The PDK used here is ASAP7 with modified .lib files: the timing, capacitance and power values were changed, while the .lef, .gds and wire RC files are unchanged. All results below are for the modified .lib, and differ from what the original PDK gives.

--- config.mk ---
export PLATFORM = asap7
export DESIGN_NAME = gt_serial_cmp
export DESIGN_NICKNAME = d
export VERILOG_FILES = /design/src/rtl/gt_serial_cmp.sv
export SDC_FILE = /design/constraint.sdc
export NUM_CORES = 1
export LEC_CHECK = 0
export BUFFER_PORTS_ARGS = -buffer_cell BUFx2_ASAP7_75t_R
export CORE_UTILIZATION = 55
export CORNER = TC
export CTS_CLUSTER_SIZE = 12
export DETAILED_ROUTE_END_ITERATION = 10
export PLACE_DENSITY_LB_ADDON = 0.1
export SLEW_MARGIN = 20
export SYNTH_ARGS = -nofsm -noshare
export SYNTH_HDL_FRONTEND = slang
export SYNTH_SLANG_ARGS = --single-unit
export TC_NLDM_LIB_FILES = /design/modified/asap7sc7p5t_AO_RVT_TT_nldm_211120.lib /design/modified/asap7sc7p5t_INVBUF_RVT_TT_nldm_220122.lib /design/modified/asap7sc7p5t_OA_RVT_TT_nldm_211120.lib /design/modified/asap7sc7p5t_SIMPLE_RVT_TT_nldm_211120.lib /design/modified/asap7sc7p5t_SEQ_RVT_TT_nldm_220123.lib
--- constraint.sdc ---
# times in ps, capacitances in fF
create_clock -name clk -period 470 [get_ports clk]
set_clock_uncertainty 15 [all_clocks]
set_input_delay 47 -clock clk [delete_from_list [all_inputs] [get_ports clk]]
set_output_delay 47 -clock clk [all_outputs]
set_load 0.5 [all_outputs]
--- src/rtl/gt_serial_cmp.sv ---
// gt_serial_cmp: sequential unsigned magnitude comparator, one 2-bit slice per clock, MSB first.
// Optional feature macro: GT_SERIAL_EARLY_EXIT_EN (stop on the first differing slice).
// Without the macro every compare takes WIDTH/2 cycles (constant time).
module gt_serial_cmp #(
  parameter int WIDTH = 8
) (
  input  logic             clk,
  input  logic             reset_n,
  input  logic             start,
  input  logic [WIDTH-1:0] a,
  input  logic [WIDTH-1:0] b,
  output logic             busy,
  output logic             done,
  output logic             gt,
  output logic             eq,
  output logic             lt
);

  localparam int S_MAX = WIDTH / 2;
  localparam int IW    = (S_MAX > 1) ? $clog2(S_MAX) : 1;

  typedef enum logic [1:0] {
    ST_IDLE = 2'd0,
    ST_CMP  = 2'd1,
    ST_DONE = 2'd2
  } state_t;

  state_t state_reg, state_next;

  // Operands shift left by one slice per cycle so the slice under test is always the top two bits
  logic [WIDTH-1:0] a_sh_reg, b_sh_reg;
  logic [IW-1:0]    idx_reg;
  // Result accumulators: first differing slice wins, later slices cannot overturn it
  logic             gt_acc_reg, lt_acc_reg;
  logic             gt_reg, eq_reg, lt_reg;

  logic [1:0] slice_a, slice_b;
  logic       slice_gt, slice_lt;
  logic       decided, res_gt, res_lt;
  logic       last_slice, finish, accept;

  // Slice compare and completion decision for the current CMP cycle
  always_comb begin
    slice_a    = a_sh_reg[WIDTH-1 -: 2];
    slice_b    = b_sh_reg[WIDTH-1 -: 2];
    slice_gt   = (slice_a > slice_b);
    slice_lt   = (slice_a < slice_b);
    decided    = gt_acc_reg | lt_acc_reg;
    res_gt     = gt_acc_reg | (~decided & slice_gt);
    res_lt     = lt_acc_reg | (~decided & slice_lt);
    last_slice = (idx_reg == '0);
`ifdef GT_SERIAL_EARLY_EXIT_EN
    finish     = last_slice | slice_gt | slice_lt;
`else
    finish     = last_slice;
`endif
    // A request is taken whenever no compare is running, including the done cycle
    accept     = start & (state_reg != ST_CMP);
  end

  // State register
  always_ff @(posedge clk or negedge reset_n) begin
    if (!reset_n) state_reg <= ST_IDLE;
    else          state_reg <= state_next;
  end

  // Next-state logic
  always_comb begin
    state_next = state_reg;
    case (state_reg)
      ST_IDLE: if (start) state_next = ST_CMP;
      ST_CMP:  if (finish) state_next = ST_DONE;
      ST_DONE: state_next = start ? ST_CMP : ST_IDLE;
      default: state_next = ST_IDLE;
    endcase
  end

  // Output decode: busy and done are pure functions of the state
  always_comb begin
    busy = (state_reg == ST_CMP);
    done = (state_reg == ST_DONE);
  end

  // Datapath: operand capture, slice walk and result publication at completion
  always_ff @(posedge clk or negedge reset_n) begin
    if (!reset_n) begin
      a_sh_reg   <= '0;
      b_sh_reg   <= '0;
      idx_reg    <= '0;
      gt_acc_reg <= 1'b0;
      lt_acc_reg <= 1'b0;
      gt_reg     <= 1'b0;
      eq_reg     <= 1'b0;
      lt_reg     <= 1'b0;
    end else if (accept) begin
      a_sh_reg   <= a;
      b_sh_reg   <= b;
      idx_reg    <= IW'(S_MAX - 1);
      gt_acc_reg <= 1'b0;
      lt_acc_reg <= 1'b0;
      gt_reg     <= 1'b0;
      eq_reg     <= 1'b0;
      lt_reg     <= 1'b0;
    end else if (state_reg == ST_CMP) begin
      a_sh_reg   <= a_sh_reg << 2;
      b_sh_reg   <= b_sh_reg << 2;
      idx_reg    <= idx_reg - IW'(1);
      gt_acc_reg <= res_gt;
      lt_acc_reg <= res_lt;
      // Flags stay clear until the compare completes so no partial result leaks out
      if (finish) begin
        gt_reg <= res_gt;
        lt_reg <= res_lt;
        eq_reg <= ~(res_gt | res_lt);
      end
    end
  end

  assign gt = gt_reg;
  assign eq = eq_reg;
  assign lt = lt_reg;

endmodule

--- asap7_excerpts/config.mk ---
# From asap7/config.mk (excerpt)
# The design's config.mk overrides what is set with ?=.
export DONT_USE_CELLS          = *x1p*_ASAP7* *xp*_ASAP7*
export DONT_USE_CELLS          += SDF* ICG*
export IO_PLACER_H             ?= M4
export IO_PLACER_V             ?= M5
export MIN_ROUTING_LAYER       ?= M2
export MIN_CLK_ROUTING_LAYER   ?= M4
export MAX_ROUTING_LAYER       ?= M7
--- asap7_excerpts/tech.lef ---
# From asap7/lef/asap7_tech_1x_201209.lef (excerpt)
LAYER M2
  TYPE ROUTING ;
  DIRECTION HORIZONTAL ;
  WIDTH 0.018 ;
  PITCH 0.045 0.036 ;
END M2
LAYER M3
  TYPE ROUTING ;
  DIRECTION VERTICAL ;
  PITCH 0.036 ;
  WIDTH 0.018 ;
END M3
LAYER M4
  TYPE ROUTING ;
  DIRECTION HORIZONTAL ;
  PITCH 0.048 ;
  WIDTH 0.024 ;
END M4
LAYER M5
  TYPE ROUTING ;
  DIRECTION VERTICAL ;
  PITCH 0.048 ;
  WIDTH 0.024 ;
END M5
LAYER M6
  TYPE ROUTING ;
  DIRECTION HORIZONTAL ;
  PITCH 0.064 ;
  WIDTH 0.032 ;
END M6
LAYER M7
  TYPE ROUTING ;
  DIRECTION VERTICAL ;
  PITCH 0.064 ;
  WIDTH 0.032 ;
  TYPE ROUTING ;
  DIRECTION VERTICAL ;
END M7
# From asap7/lef/asap7sc7p5t_28_R_1x_220121a.lef (excerpt)
SITE asap7sc7p5t
  CLASS CORE ;
  SIZE 0.054 BY 0.270 ;
END asap7sc7p5t
--- asap7_excerpts/setRC.tcl ---
# From asap7/setRC.tcl (excerpt)
# Resistance in kohm and capacitance in fF, per um of wire. Final timing uses extracted values instead.
set_layer_rc -layer M2 -resistance 4.62311E-02 -capacitance 1.84542E-01
set_layer_rc -layer M3 -resistance 3.63251E-02 -capacitance 1.53955E-01
set_layer_rc -layer M4 -resistance 2.03083E-02 -capacitance 1.89434E-01
set_layer_rc -layer M5 -resistance 1.93005E-02 -capacitance 1.71593E-01
set_layer_rc -layer M6 -resistance 1.18619E-02 -capacitance 1.76146E-01
set_layer_rc -layer M7 -resistance 1.25311E-02 -capacitance 1.47030E-01
set_wire_rc -signal -resistance 3.23151E-02 -capacitance 1.73323E-01
set_wire_rc -clock -resistance 5.13971E-02 -capacitance 1.44549E-01
--- asap7_excerpts/modified/cells.lib ---
/* Modified .lib (not the original ASAP7 values) */
/* Excerpt of the modified library that the flow read. Cells: for some kinds of gate, the type with
   the most total area after synthesis of the first run. It also covers part of the worst setup path
   after synthesis of the first run. Delay tables are given for some arcs of that path, cut to the
   rows and columns near its slews and loads. Of an arc's conditions, only those that set its delay
   on the path are kept. Further tables are examples, with their first few index points only. Units
   and nominal conditions, the same in each file, are given once. Other cells, attributes and tables
   are omitted. */
/* /design/modified/asap7sc7p5t_AO_RVT_TT_nldm_211120.lib (modified) */
library (asap7sc7p5t_AO_RVT_TT_nldm_211120) {
  delay_model : table_lookup;
  capacitive_load_unit (1,ff);
  leakage_power_unit : "1pW";
  time_unit : "1ps";
  voltage_unit : "1V";
  nom_voltage : 0.7;
  lu_table_template (delay_template_7x7_x1) {
    variable_1 : input_net_transition;
    variable_2 : total_output_net_capacitance;
  }
  cell (AOI21x1_ASAP7_75t_R) {
    area : 0.11664;
    leakage_power () {
      value : 309.78;
    }
    pin (Y) {
      direction : output;
      function : "(!A1 * !B) + (!A2 * !B)";
      max_capacitance : 23.04;
      timing () {
        related_pin : "B";
        timing_sense : negative_unate;
        timing_type : combinational;
        when : "(A1 * !A2)";
        cell_rise (delay_template_7x7_x1) {
          index_1 ("10, 20");
          index_2 ("0.36, 0.72");
          values ( \
            "10.2017, 11.6366", \
            "12.9463, 14.7318" \
          );
        }
      }
    }
    pin (A1) {
      direction : input;
      capacitance : 1.17927;
    }
    pin (A2) {
      direction : input;
      capacitance : 1.02109;
    }
    pin (B) {
      direction : input;
      capacitance : 1.20243;
    }
  }
}
/* /design/modified/asap7sc7p5t_INVBUF_RVT_TT_nldm_220122.lib (modified) */
library (asap7sc7p5t_INVBUF_RVT_TT_nldm_211120) {
  lu_table_template (delay_template_7x7_x1) {
    variable_1 : input_net_transition;
    variable_2 : total_output_net_capacitance;
  }
  cell (BUFx2_ASAP7_75t_R) {
    area : 0.0729;
    leakage_power () {
      value : 196.453;
    }
    pin (Y) {
      direction : output;
      function : "A";
      max_capacitance : 92.16;
      timing () {
        related_pin : "A";
        timing_sense : positive_unate;
        timing_type : combinational;
        cell_fall (delay_template_7x7_x1) {
          index_1 ("20, 40, 80");
          index_2 ("2.88, 5.76");
          values ( \
            "31.9147, 38.0984", \
            "39.7717, 46.0598", \
            "50.6282, 57.24" \
          );
        }
      }
    }
    pin (A) {
      direction : input;
      capacitance : 0.544965;
    }
  }
  cell (INVx1_ASAP7_75t_R) {
    area : 0.04374;
    leakage_power () {
      value : 77.2498;
    }
    pin (Y) {
      direction : output;
      function : "!A";
      max_capacitance : 46.08;
      timing () {
        related_pin : "A";
        timing_sense : negative_unate;
        timing_type : combinational;
        cell_rise (delay_template_7x7_x1) {
          index_1 ("20, 40, 80, 160");
          index_2 ("1.44, 2.88");
          values ( \
            "17.4062, 24.1276", \
            "23.5964, 32.1892", \
            "32.0606, 44.1644", \
            "43.6674, 60.4895" \
          );
        }
      }
    }
    pin (A) {
      direction : input;
      capacitance : 0.43395;
    }
  }
}
/* /design/modified/asap7sc7p5t_OA_RVT_TT_nldm_211120.lib (modified) */
library (asap7sc7p5t_OA_RVT_TT_nldm_211120) {
  lu_table_template (delay_template_7x7_x1) {
    variable_1 : input_net_transition;
    variable_2 : total_output_net_capacitance;
  }
  power_lut_template (power_template_7x7_x1) {
    variable_1 : input_transition_time;
    variable_2 : total_output_net_capacitance;
  }
  cell (OA211x2_ASAP7_75t_R) {
    area : 0.11664;
    leakage_power () {
      value : 296.294;
    }
    pin (Y) {
      direction : output;
      function : "(A1 * B * C) + (A2 * B * C)";
      max_capacitance : 92.16;
      timing () {
        related_pin : "B";
        timing_sense : positive_unate;
        timing_type : combinational;
        when : "(A1 * A2 * C)";
        cell_fall (delay_template_7x7_x1) {
          index_1 ("10, 20, 40");
          index_2 ("1.44, 2.88");
          values ( \
            "42.7291, 47.4186", \
            "46.5575, 51.2244", \
            "55.3642, 59.9694" \
          );
        }
      }
      internal_power () {
        related_pin : "C";
        when : "(!A1 * A2 * B)";
        rise_power (power_template_7x7_x1) {
          index_1 ("5, 10");
          index_2 ("1.44, 2.88");
          values ( \
            "0.100348, 0.103644", \
            "0.099297, 0.102667" \
          );
        }
      }
    }
    pin (A1) {
      direction : input;
      capacitance : 0.429521;
    }
    pin (A2) {
      direction : input;
      capacitance : 0.454879;
    }
    pin (B) {
      direction : input;
      capacitance : 0.346555;
    }
    pin (C) {
      direction : input;
      capacitance : 0.35592;
    }
  }
}
/* /design/modified/asap7sc7p5t_SIMPLE_RVT_TT_nldm_211120.lib (modified) */
library (asap7sc7p5t_SIMPLE_RVT_TT_nldm_211120) {
  lu_table_template (delay_template_7x7_x1) {
    variable_1 : input_net_transition;
    variable_2 : total_output_net_capacitance;
  }
  power_lut_template (power_template_7x7_x1) {
    variable_1 : input_transition_time;
    variable_2 : total_output_net_capacitance;
  }
  cell (AND2x2_ASAP7_75t_R) {
    area : 0.08748;
    leakage_power () {
      value : 190.228;
    }
    pin (Y) {
      direction : output;
      function : "(A * B)";
      max_capacitance : 92.16;
      timing () {
        related_pin : "A";
        timing_sense : positive_unate;
        timing_type : combinational;
        cell_rise (delay_template_7x7_x1) {
          index_1 ("5, 10, 20");
          index_2 ("1.44, 2.88");
          values ( \
            "24.1346, 28.585", \
            "25.639, 30.076", \
            "28.5062, 32.9356" \
          );
        }
      }
    }
    pin (A) {
      direction : input;
      capacitance : 0.425327;
    }
    pin (B) {
      direction : input;
      capacitance : 0.463163;
    }
  }
  cell (NAND2x1_ASAP7_75t_R) {
    area : 0.08748;
    leakage_power () {
      value : 149.626;
    }
    pin (Y) {
      direction : output;
      function : "(!A) + (!B)";
      max_capacitance : 46.08;
      internal_power () {
        related_pin : "B";
        rise_power (power_template_7x7_x1) {
          index_1 ("5, 10");
          index_2 ("0.72, 1.44, 2.88");
          values ( \
            "0.149299, 0.155238, 0.160048", \
            "0.143426, 0.148079, 0.153461" \
          );
        }
      }
    }
    pin (A) {
      direction : input;
      capacitance : 0.930772;
    }
    pin (B) {
      direction : input;
      capacitance : 0.930911;
    }
  }
  cell (NAND2x2_ASAP7_75t_R) {
    area : 0.1458;
    pin (Y) {
      direction : output;
      function : "(!A) + (!B)";
      max_capacitance : 92.16;
      timing () {
        related_pin : "A";
        timing_sense : negative_unate;
        timing_type : combinational;
        cell_fall (delay_template_7x7_x1) {
          index_1 ("10, 20, 40");
          index_2 ("2.88, 5.76, 11.52");
          values ( \
            "18.1978, 25.1828, 39.0252", \
            "21.7673, 29.2708, 43.1473", \
            "27.0241, 35.8454, 51.1326" \
          );
        }
      }
    }
    pin (A) {
      direction : input;
      capacitance : 1.80673;
    }
    pin (B) {
      direction : input;
      capacitance : 1.91715;
    }
  }
  cell (NOR2x1_ASAP7_75t_R) {
    area : 0.08748;
    leakage_power () {
      value : 99.296;
    }
    pin (Y) {
      direction : output;
      function : "(!A * !B)";
      max_capacitance : 46.08;
      timing () {
        related_pin : "A";
        timing_sense : negative_unate;
        timing_type : combinational;
        cell_rise (delay_template_7x7_x1) {
          index_1 ("5, 10");
          index_2 ("0.72, 1.44, 2.88");
          values ( \
            "13.6743, 17.808, 25.9515", \
            "15.8897, 20.056, 28.2419" \
          );
        }
      }
    }
    pin (A) {
      direction : input;
      capacitance : 0.86117;
    }
    pin (B) {
      direction : input;
      capacitance : 0.874775;
    }
  }
  cell (OR3x1_ASAP7_75t_R) {
    area : 0.08748;
    leakage_power () {
      value : 203.5;
    }
    pin (Y) {
      direction : output;
      function : "(A) + (B) + (C)";
      max_capacitance : 46.08;
      timing () {
        related_pin : "A";
        timing_sense : positive_unate;
        timing_type : combinational;
        cell_rise (delay_template_7x7_x1) {
          index_1 ("5, 10");
          index_2 ("0.72, 1.44");
          values ( \
            "21.8197, 26.8386", \
            "24.5679, 29.5772" \
          );
        }
      }
    }
    pin (A) {
      direction : input;
      capacitance : 0.425886;
    }
    pin (B) {
      direction : input;
      capacitance : 0.398205;
    }
    pin (C) {
      direction : input;
      capacitance : 0.398411;
    }
  }
  cell (TIEHIx1_ASAP7_75t_R) {
    area : 0.04374;
    leakage_power () {
      value : 1.62214;
    }
    pin (H) {
      direction : output;
      function : "1";
    }
  }
}
/* /design/modified/asap7sc7p5t_SEQ_RVT_TT_nldm_220123.lib (modified) */
library (asap7sc7p5t_SEQ_RVT_TT_nldm_220123) {
  lu_table_template (delay_template_7x7) {
    variable_1 : input_net_transition;
    variable_2 : total_output_net_capacitance;
  }
  power_lut_template (passive_power_template_7x1) {
    variable_1 : input_transition_time;
  }
  cell (DFFASRHQNx1_ASAP7_75t_R) {
    area : 0.37908;
    leakage_power () {
      value : 536.712;
    }
    pin (QN) {
      direction : output;
      function : "IQN";
      max_capacitance : 46.08;
      timing () {
        related_pin : "CLK";
        timing_sense : non_unate;
        timing_type : rising_edge;
        cell_fall (delay_template_7x7) {
          index_1 ("5, 10, 20");
          index_2 ("2.88, 5.76");
          values ( \
            "80.6593, 96.7744", \
            "82.7345, 98.8494", \
            "86.7674, 102.885" \
          );
        }
      }
    }
    pin (CLK) {
      direction : input;
      capacitance : 0.351803;
      internal_power () {
        when : "(!D * !RESETN * !SETN * !QN)";
        rise_power (passive_power_template_7x1) {
          index_1 ("5, 10");
          values ( \
            "0.152198, 0.150542" \
          );
        }
      }
    }
    pin (D) {
      direction : input;
      capacitance : 0.426876;
    }
    pin (RESETN) {
      direction : input;
      capacitance : 0.56224;
    }
    pin (SETN) {
      direction : input;
      capacitance : 0.820382;
    }
    ff (IQN,IQNN) {
      clear : "!SETN";
      clocked_on : "CLK";
      next_state : "!D";
      preset : "!RESETN";
    }
  }
}
(results with the modified .lib)
# Use of the excerpt's cells after synthesis of the first run
# lib_cell n total_area_um2
set synth_cells_by_type {}
lappend synth_cells_by_type {DFFASRHQNx1 25 9.477}
lappend synth_cells_by_type {OA211x2 18 2.100}
lappend synth_cells_by_type {NAND2x1 17 1.487}
lappend synth_cells_by_type {AOI21x1 12 1.400}
lappend synth_cells_by_type {BUFx2 8 0.583}
lappend synth_cells_by_type {INVx1 9 0.394}
lappend synth_cells_by_type {NAND2x2 2 0.292}
lappend synth_cells_by_type {AND2x2 2 0.175}
lappend synth_cells_by_type {OR3x1 2 0.175}
lappend synth_cells_by_type {NOR2x1 1 0.087}
lappend synth_cells_by_type {TIEHIx1 1 0.044}
lappend synth_cells_by_type {{types not in the excerpt (15)} 24 2.829}
lappend synth_cells_by_type {total 121 19.041}

# Worst setup path after synthesis of the first run, arc by arc
# OpenSTA, ideal clock, no wires.
dict set report synth_path_start {
  kind {register to register}
  launch_clk_at_ps 0.0
}
# lib_cell pins edges input_transition_ps load_fF cell_delay_ps
set synth_arcs {}
lappend synth_arcs {DFFASRHQNx1 CLK->QN rise->fall 0.0 3.01 79.3}
lappend synth_arcs {INVx1 A->Y fall->rise 46.8 2.40 31.1}
lappend synth_arcs {NAND2x2 A->Y rise->fall 36.7 4.16 30.0}
lappend synth_arcs {BUFx2 A->Y fall->fall 43.1 4.04 43.2}
lappend synth_arcs {OA211x2 B->Y fall->fall 22.6 1.20 46.9}
lappend synth_arcs {AOI21x1 B->Y fall->rise 17.1 0.43 12.5}
dict set report synth_capture {
  arrival_time_ps 242.9
  t_required_ps 426.4
  slack_ps 183.4
}

(results with the modified .lib)
==> results of run 1 <==
logic make-up after synthesis:
family / share of synthesized area
other: 0.00230
flip-flops: 0.498
AO/OA/AOI/OAI: 0.294
AND/OR/NAND/NOR: 0.136
buffers and inverters: 0.0697
through the flow:
step / util / instances / hold slack [ps]
floorplan: - / 145 / 6.60
global placement: 0.675 / 201 / 48.1
detailed placement: 0.675 / 201 / 48.8
CTS: 0.690 / 207 / 0.992
global route: 0.698 / 211 / 13.0
finish: 0.698 / 211 / 14.8
layout make-up:
cell class	count	area, um^2
Fill cell	179	9.97
Sequential cell	25	9.48
Multi-Input combinational cell	73	8.19
Timing Repair Buffer	29	2.11
Tap cell	42	1.22
Tie cell	25	1.09
Inverter	13	0.656
Clock buffer	4	0.335
cells in the final DEF (no fill, tap or decap):
| master | netlist | final |
|---|---|---|
| DFFASRHQNx1 | 25 | 25 |
| OR4x1 | 1 | 1 |
| AND2x2 | 2 | 2 |
| OAI22x1 | 1 | 1 |
| INVx1 | 9 | 9 |
| NAND2x2 | 2 | 2 |
| OA31x2 | 1 | 1 |
| AND3x1 | 1 | 1 |
| TIEHIx1 | 1 | 25 |
| NAND2x1 | 17 | 17 |
| AOI21x1 | 12 | 12 |
| BUFx2 | 8 | 32 |
| OA211x2 | 18 | 18 |
| INVx4 | 1 | 1 |
| AO22x1 | 2 | 2 |
| OAI21x1 | 1 | 1 |
| AO31x2 | 2 | 2 |
| OR2x2 | 1 | 1 |
| BUFx4f | 0 | 1 |
| OR3x1 | 2 | 2 |
| INVx2 | 3 | 3 |
| OR3x2 | 1 | 1 |
| AO211x2 | 1 | 1 |
| NOR2x1 | 1 | 1 |
| AO21x1 | 4 | 4 |
| OA21x2 | 3 | 3 |
worst paths after layout:
path,start,endpoint,slack [ps],cells after the start
setup / recovery,state_reg[0],busy,40,4
hold / removal,reset_n,b_sh_reg[7],15,3
setup reg to reg,state_reg[0],eq,102,5
hold reg to reg,a_sh_reg[3],a_sh_reg[5],43,1
max in group asynchronous,reset_n,a_sh_reg[3],396,3
min in group clk,a[2],a_sh_reg[2],15,4
cells in the mapped netlist (2+ instances only):
cell type | count | area share
NAND2x2 | 2 | 0.015
AOI21x1 | 12 | 0.074
AO31x2 | 2 | 0.025
OR3x1 | 2 | 0.0092
DFFASRHQNx1 | 25 | 0.50
AO22x1 | 2 | 0.014
BUFx2 | 8 | 0.031
INVx2 | 3 | 0.0092
OA21x2 | 3 | 0.016
INVx1 | 9 | 0.021
AND2x2 | 2 | 0.0092
AO21x1 | 4 | 0.018
OA211x2 | 18 | 0.11
NAND2x1 | 17 | 0.078
timing repair:
action / in CTS / in global routing
hold buffers: 2 / 4
gates resized for setup: 0 / 0
endpoints found under the hold margin: 25 / 4
setup buffers: 0 / 0
critical path, stage by stage, from the launching register on:
cell and delay, ps:
DFFASRHQNx1 96, INVx1 30, NAND2x2 66, INVx2 68
BUFx2 47
power groups by stage:
stage	sequential, mW	clock (mW)	combinational (mW)
after global routing	0.0841	0.0278	0.115
after floorplan	0.0802	0	0.0955
after global placement	0.0827	0	0.105
after CTS	0.0823	0.0259	0.108
after detailed placement	0.0836	0	0.107
final	0.0822	0.0258	0.108
metal layers:
| metal | track usage | wire length [um] |
|---|---|---|
| M5 | 0.0310 | 15 |
| M2 | 0.160 | 114 |
| M4 | 0.0215 | 27 |
| M3 | 0.132 | 161 |
| M6 | 0 | 0 |
| M7 | 0 | 0 |
==> results.json, run 1 <==
{
  "status": "completed",
  "critical_path_arrival_ps": 368,
  "die_h_um": 7.88,
  "place_area_um2": 22.3,
  "cell_internal_pwr_mw": 0.115,
  "cp_max_fo": 19,
  "grt_usage": 0.0697,
  "min_path_type": "input port to async pin",
  "period_minus_slack_ps": 430,
  "ys_ff_latch": 25,
  "drc": 0,
  "ir_drop_uv": 5870,
  "power_switching_mw": 0.100,
  "grt_max_degree": 30,
  "seqPwrFrac": 0.381,
  "worstSetupPathType": "flop to output pin",
  "synth_area_um2": 19.0,
  "clockBufferDepth": 2,
  "p_leak_nw": 25.2,
  "grt_first_pass_wirelength_um": 541,
  "cts_sinks": 25,
  "drv_slew": 0,
  "synthDistinctLibCells": 26,
  "synthArstFlopShare": 1.00,
  "gp_congestion": 0.497,
  "grt.overflow.total": 0,
  "die_width_um": 7.88,
  "rsz0062_at_grt": "false",
  "vias_per_cell": 6.00,
  "drv_cap": 0,
  "synth.avg_cell_area_um2": 0.157,
  "dr.pass1.iters": 3,
  "setup_viol": 0,
  "wl_per_cell_um": 1.51,
  "vias": 1267,
  "grt_pass1_vias": 1254,
  "cts_tree": "built",
  "synthFlopType": "DFFASRHQNx1",
  "max_slew_margin": 0.587,
  "finalCritPeriodShare": 0.915,
  "final.setup.worst_slack_ps": 40.0,
  "drtIter0Drc": 31,
  "clock_power_share": 0.120,
  "io_pins": 24,
  "worst_pin_slew_ps": 132,
  "core_um2": 33.1,
  "drive_gt1_frac": 0.402,
  "root_buffer": "BUFx2",
  "endpoint_kind": "output pin",
  "diodes": 0,
  "wl_um": 319,
  "dp_hpwl_um": 228,
  "cts_buffers": 3,
  "powerDensity_nw_per_um2": 9330,
  "htreeDepth": 1,
  "synth_cells": 121,
  "fmax_mhz": 2330,
  "power.total_mw": 0.216,
  "clk_pin_slew_ps": 42,
  "clk_latency_ps": 57,
  "cp.required_ps": 408,
  "ys_seq_area_frac": 0.498,
  "ant_nets": 0,
  "cp-start-kind": "flop",
  "nets": 189,
  "yosysWarnings": 1,
  "fp-row-count": 21,
  "tns_ps": 0,
  "finalInstanceArea_um2": 23.1,
  "port_buffers": 23,
  "areaGrowthSynthToFinish_pct": 21.3,
  "place_ws_ps": 111,
  "hold_viol": 0,
  "die-area_um2": 62.1,
  "switching_share": 0.466,
  "pwr-share-comb": 0.499,
  "initial_utilization": 0.576
}
No activity file was read; power rests on OpenSTA's default activity.
==> run 2: changes to the inputs <==
CORE_UTILIZATION = 24   (was 55)
PLACE_DENSITY = 0.46   (was unset)
PLACE_DENSITY_LB_ADDON = unset   (was 0.1)
(results with the modified .lib)
==> run 2 against run 1 <==
Sequential cell count stayed put. Wire length is 11% higher. Combinational power hardly changed. Global-route usage is 3.3 points lower. First-iteration DRC count is 84% higher. Via count is 2.9% higher. Critical path type unchanged.
==> results.json, run 2 (synthesis gave the netlist of run 1 again) <==
{
  "status": "completed",
  "worst_pin_slew_ps": 141,
  "endpoint_kind": "output pin",
  "period_minus_slack_ps": 434,
  "wl_um": 355,
  "finalCritPeriodShare": 0.922,
  "power.total_mw": 0.214,
  "power_switching_mw": 0.102,
  "cell_internal_pwr_mw": 0.112,
  "pwr-share-comb": 0.505,
  "clk_pin_slew_ps": 48,
  "fmax_mhz": 2310,
  "ant_nets": 0,
  "setup_viol": 0,
  "rsz0062_at_grt": "false",
  "vias_per_cell": 5.60,
  "die_width_um": 10.9,
  "cp-start-kind": "flop",
  "vias": 1304,
  "crit_start": "state_reg[0]",
  "ir_drop_uv": 1720,
  "regToRegStartpoint": "state_reg[0]",
  "diodes": 0,
  "ctsResizeCount": 0,
  "drtIter0Drc": 57,
  "hp-start": "a[4]",
  "reg2reg_slack_ps": 107,
  "gp_congestion": 0.506,
  "cp_max_fo": 19,
  "dp_cells": 223,
  "postLayoutCoreUtil": 0.310,
  "drive_gt1_frac": 0.402,
  "die-area_um2": 119,
  "post-cts-setup-buffers": 0,
  "core_um2": 76.5,
  "nets": 189,
  "critPathMaxStageDelay_ps": 95,
  "initial_utilization": 0.249,
  "worstSetupPathType": "flop to output pin",
  "cp.required_ps": 408,
  "clockBufferDepth": 2,
  "htreeDepth": 1,
  "holdPathStages": 4,
  "areaGrowthSynthToFinish_pct": 24.5,
  "clock_power_share": 0.113,
  "dr.pass1.iters": 2,
  "max_slew_margin": 0.559,
  "cts_buffers": 3,
  "final_common_cell": "BUFx2",
  "cts_sinks": 25,
  "grt_pass1_vias": 1255,
  "wl_per_cell_um": 1.52,
  "critPathSlowestCell": "DFFASRHQNx1",
  "critical_path_arrival_ps": 372,
  "route.m4.wl_um": 27,
  "layout_common_cells": "BUFx2 (32), DFFASRHQNx1 (25), TIEHIx1 (25)",
  "wl_m2_um": 149,
  "grt_usage": 0.0371,
  "fp-row-count": 32,
  "hold_end": "a_sh_reg[4]",
  "seqPwrFrac": 0.381,
  "grt_first_pass_wirelength_um": 572,
  "grt_max_degree": 30,
  "clk_latency_ps": 59,
  "p_leak_nw": 25.1,
  "port_buffers": 23,
  "cts_tree": "built",
  "io_pins": 24,
  "path_cells": "INVx1 > NAND2x2 > INVx2 > BUFx2",
  "die_h_um": 10.9,
  "drc": 0,
  "r2r-end": "eq",
  "drv_cap": 0,
  "powerDensity_nw_per_um2": 9020,
  "hold_viol": 0,
  "ff2ff_path_depth": 5,
  "wl_m3_um": 165,
  "min_path_type": "input port to flop",
  "finalNonFillerCells": 233,
  "switching_share": 0.475,
  "root_buffer": "BUFx2",
  "grt.overflow.total": 0,
  "drv_slew": 0,
  "dp_hpwl_um": 241,
  "tns_ps": 0
}
-- run 2: cell types whose count changed in the layout (fill, tap and decap cells not counted), sizes merged --
cell / previous run / this run
INV: 13 / 14
BUF: 33 / 32
-- run 2: power groups by stage --
stage	clock, mW	combinational, mW	sequential, mW
2_1_floorplan	0	0.0955	0.0802
3_3_place_gp	0	0.107	0.0831
3_5_place_dp	0	0.108	0.0831
4_1_cts	0.0249	0.109	0.0819
5_1_grt	0.0264	0.116	0.0837
6_report	0.0242	0.108	0.0815
-- run 2: timing repair --
action	4_1_cts	5_1_grt
endpoints found under the setup margin	0	0
hold endpoints to repair	29	0
hold buffers	6	0
-- run 2: worst max-delay path by stage --
stage / end / slack [ps]
finish: busy / 36
global route: busy / 13
CTS: busy / 34
detailed placement: gt / 106
global placement: busy / 110
floorplan: a_sh_reg[2] / 183
-- run 2: worst max-delay path: cells and delay by family, from the launching register on --
| family | cells | cell delay (ps) |
|---|---|---|
| DFF | 1 | 95 |
| and+or+nand+nor | 1 | 67 |
| buffers and inverters | 3 | 149 |
-- run 2: stage by stage --
| stage | hold slack, ps | worst slack, ps | cell area, um^2 |
|---|---|---|---|
| floorplan | 6.60 | 183 | 20.1 |
| global placement | 50.7 | 110 | 23.0 |
| detailed placement | 50.1 | 106 | 23.0 |
| CTS | 10.1 | 33.8 | 23.7 |
| global route | 7.55 | 13.2 | 23.7 |
| finish | 10.7 | 36.5 | 23.7 |
-- run 2: cell type report --
class / instances / area (um^2)
Clock inverter: 1 / 0.0875
Fill cell: 368 / 52.8
Clock buffer: 3 / 0.219
Sequential cell: 25 / 9.48
Inverter: 13 / 0.656
Tie cell: 25 / 1.09
Timing Repair Buffer: 29 / 2.11
Tap cell: 64 / 1.87
Multi-Input combinational cell: 73 / 8.19
-- run 2: metal layers --
layer | track usage | vias to the layer above | share of wire
M3 | 0.0694 | 64 | 0.46
M2 | 0.0836 | 743 | 0.42
M4 | 0.0181 | 11 | 0.076
M6 | 0 | 0 | 0
M5 | 0.0108 | 0 | 0.034
M1 | - | 486 | -
M7 | 0 | - | 0
==> run 3: changes to the inputs <==
clock period = 544 ps   (was 470 ps; I/O delays follow)
(results with the modified .lib)
==> run 3 against run 2 <==
Via count down 2.3%. Setup slack improved by 65 ps. Cell area fell by 1.5%. Sequential cell count unchanged. Hold slack worse by 8.5 ps. Register-to-register slack gained 75 ps. Combinational power is 14% lower. Non-clock buffer count shrank 5. Sequential share of layout area rose by 0.62 points. First-iteration DRC count is 44% lower. Largest cell class unchanged.
==> results.json, run 3 (synthesis gave the netlist of run 1 again) <==
{
  "status": "completed",
  "vias_per_cell": 5.59,
  "grt_pass1_vias": 1217,
  "layout_common_cells": "BUFx2 (27), DFFASRHQNx1 (25), TIEHIx1 (25)",
  "clockBufferDepth": 2,
  "dr.pass1.iters": 3,
  "finalNonFillerCells": 228,
  "cts_buffers": 3,
  "die-area_um2": 119,
  "drive_gt1_frac": 0.384,
  "holdWs_ps": 2.17,
  "postLayoutCoreUtil": 0.305,
  "dp_cells": 223,
  "period_minus_slack_ps": 443,
  "drv_cap": 0,
  "endpoint_kind": "output pin",
  "wl_m3_um": 162,
  "grt.overflow.total": 0,
  "power.total_mw": 0.184,
  "port_buffers": 23,
  "tns_ps": 0,
  "root_buffer": "BUFx2",
  "p_leak_nw": 24.6,
  "wl_m2_um": 147,
  "grt_max_degree": 30,
  "finalCritPeriodShare": 0.814,
  "cts_sinks": 25,
  "areaGrowthSynthToFinish_pct": 22.6,
  "vias": 1274,
  "worstSetupPathType": "flop to output pin",
  "fillers": 360,
  "ff2ff_path_depth": 5,
  "cp_max_fo": 19,
  "critical_path_arrival_ps": 373,
  "cp-start-kind": "flop",
  "clk_pin_slew_ps": 43,
  "drv_slew": 0,
  "final_common_cell": "BUFx2",
  "ir_drop_uv": 1430,
  "ant_nets": 0,
  "hold_viol": 0,
  "route.m4.wl_um": 26,
  "fp-row-count": 32,
  "place_ws_ps": 174,
  "cp.required_ps": 475,
  "drtIter0Drc": 32,
  "min_path_type": "input port to async pin",
  "cts_tree": "built",
  "powerDensity_nw_per_um2": 7880,
  "clk_latency_ps": 58,
  "fmax_mhz": 2260,
  "final.setup.worst_slack_ps": 101,
  "diodes": 0,
  "die_width_um": 10.9,
  "htreeDepth": 1,
  "dp_hpwl_um": 244,
  "worst_pin_slew_ps": 140,
  "max_slew_margin": 0.563,
  "nets": 184,
  "finalInstanceArea_um2": 23.3,
  "wl_um": 349,
  "wl_per_cell_um": 1.53,
  "grt_usage": 0.0362,
  "ctsResizeCount": 0,
  "post-cts-setup-buffers": 0,
  "die_h_um": 10.9,
  "rsz0062_at_grt": "false",
  "place_area_um2": 23.0,
  "setup_viol": 0,
  "initial_utilization": 0.249,
  "gp_congestion": 0.506,
  "grt_first_pass_wirelength_um": 558,
  "io_pins": 24,
  "core_um2": 76.5,
  "drc": 0
}
[run 3: per-layer routing]
metal	GRT usage	up-vias	part of all wire
M1	-	476	-
M2	0.0867	722	0.42
M3	0.0653	65	0.46
M4	0.0164	11	0.074
M5	0.00903	0	0.037
M6	0	0	0
M7	0	-	0
[run 3: critical path, cell delays in order (launching register included)]
cell	delay, ps
DFFASRHQNx1	95
INVx1	29
NAND2x2	69
INVx2	71
BUFx2	48
[run 3: what timing repair did]
| action | in CTS | in global routing |
|---|---|---|
| hold endpoints to repair | 25 | 0 |
| setup endpoints to repair | 0 | 0 |
| hold buffers | 1 | 0 |
[run 3: layout make-up]
cell class              count  area, um^2  area share
tie cells                  25        1.09      0.0468
repair buffers             24        1.75      0.0750
flip-flops and latches     25        9.48       0.406
well taps                  64        1.87      0.0799
multi-input cells          73        8.19       0.351
inverters                  13       0.656      0.0281
clock inverters             1      0.0875     0.00375
clock buffers               3       0.219     0.00937
[run 3: final timing paths]
check / from / endpoint / slack [ps]
setup / recovery: state_reg[0] / busy / 101
hold / removal: reset_n / gt / 2
setup reg to reg: state_reg[0] / eq / 182
hold reg to reg: a_sh_reg[2] / a_sh_reg[4] / 47
max in group asynchronous: reset_n / state_reg[1] / 480
min in group clk: b[0] / b_sh_reg[0] / 6
[run 3: where the power goes]
part	leakage [nW]	internal, mW	switching, mW
Sequential	7.95	0.0505	0.0198
Combinational	16.2	0.0398	0.0530
Clock	0.449	0.00611	0.0147
Total	24.6	0.0964	0.0875
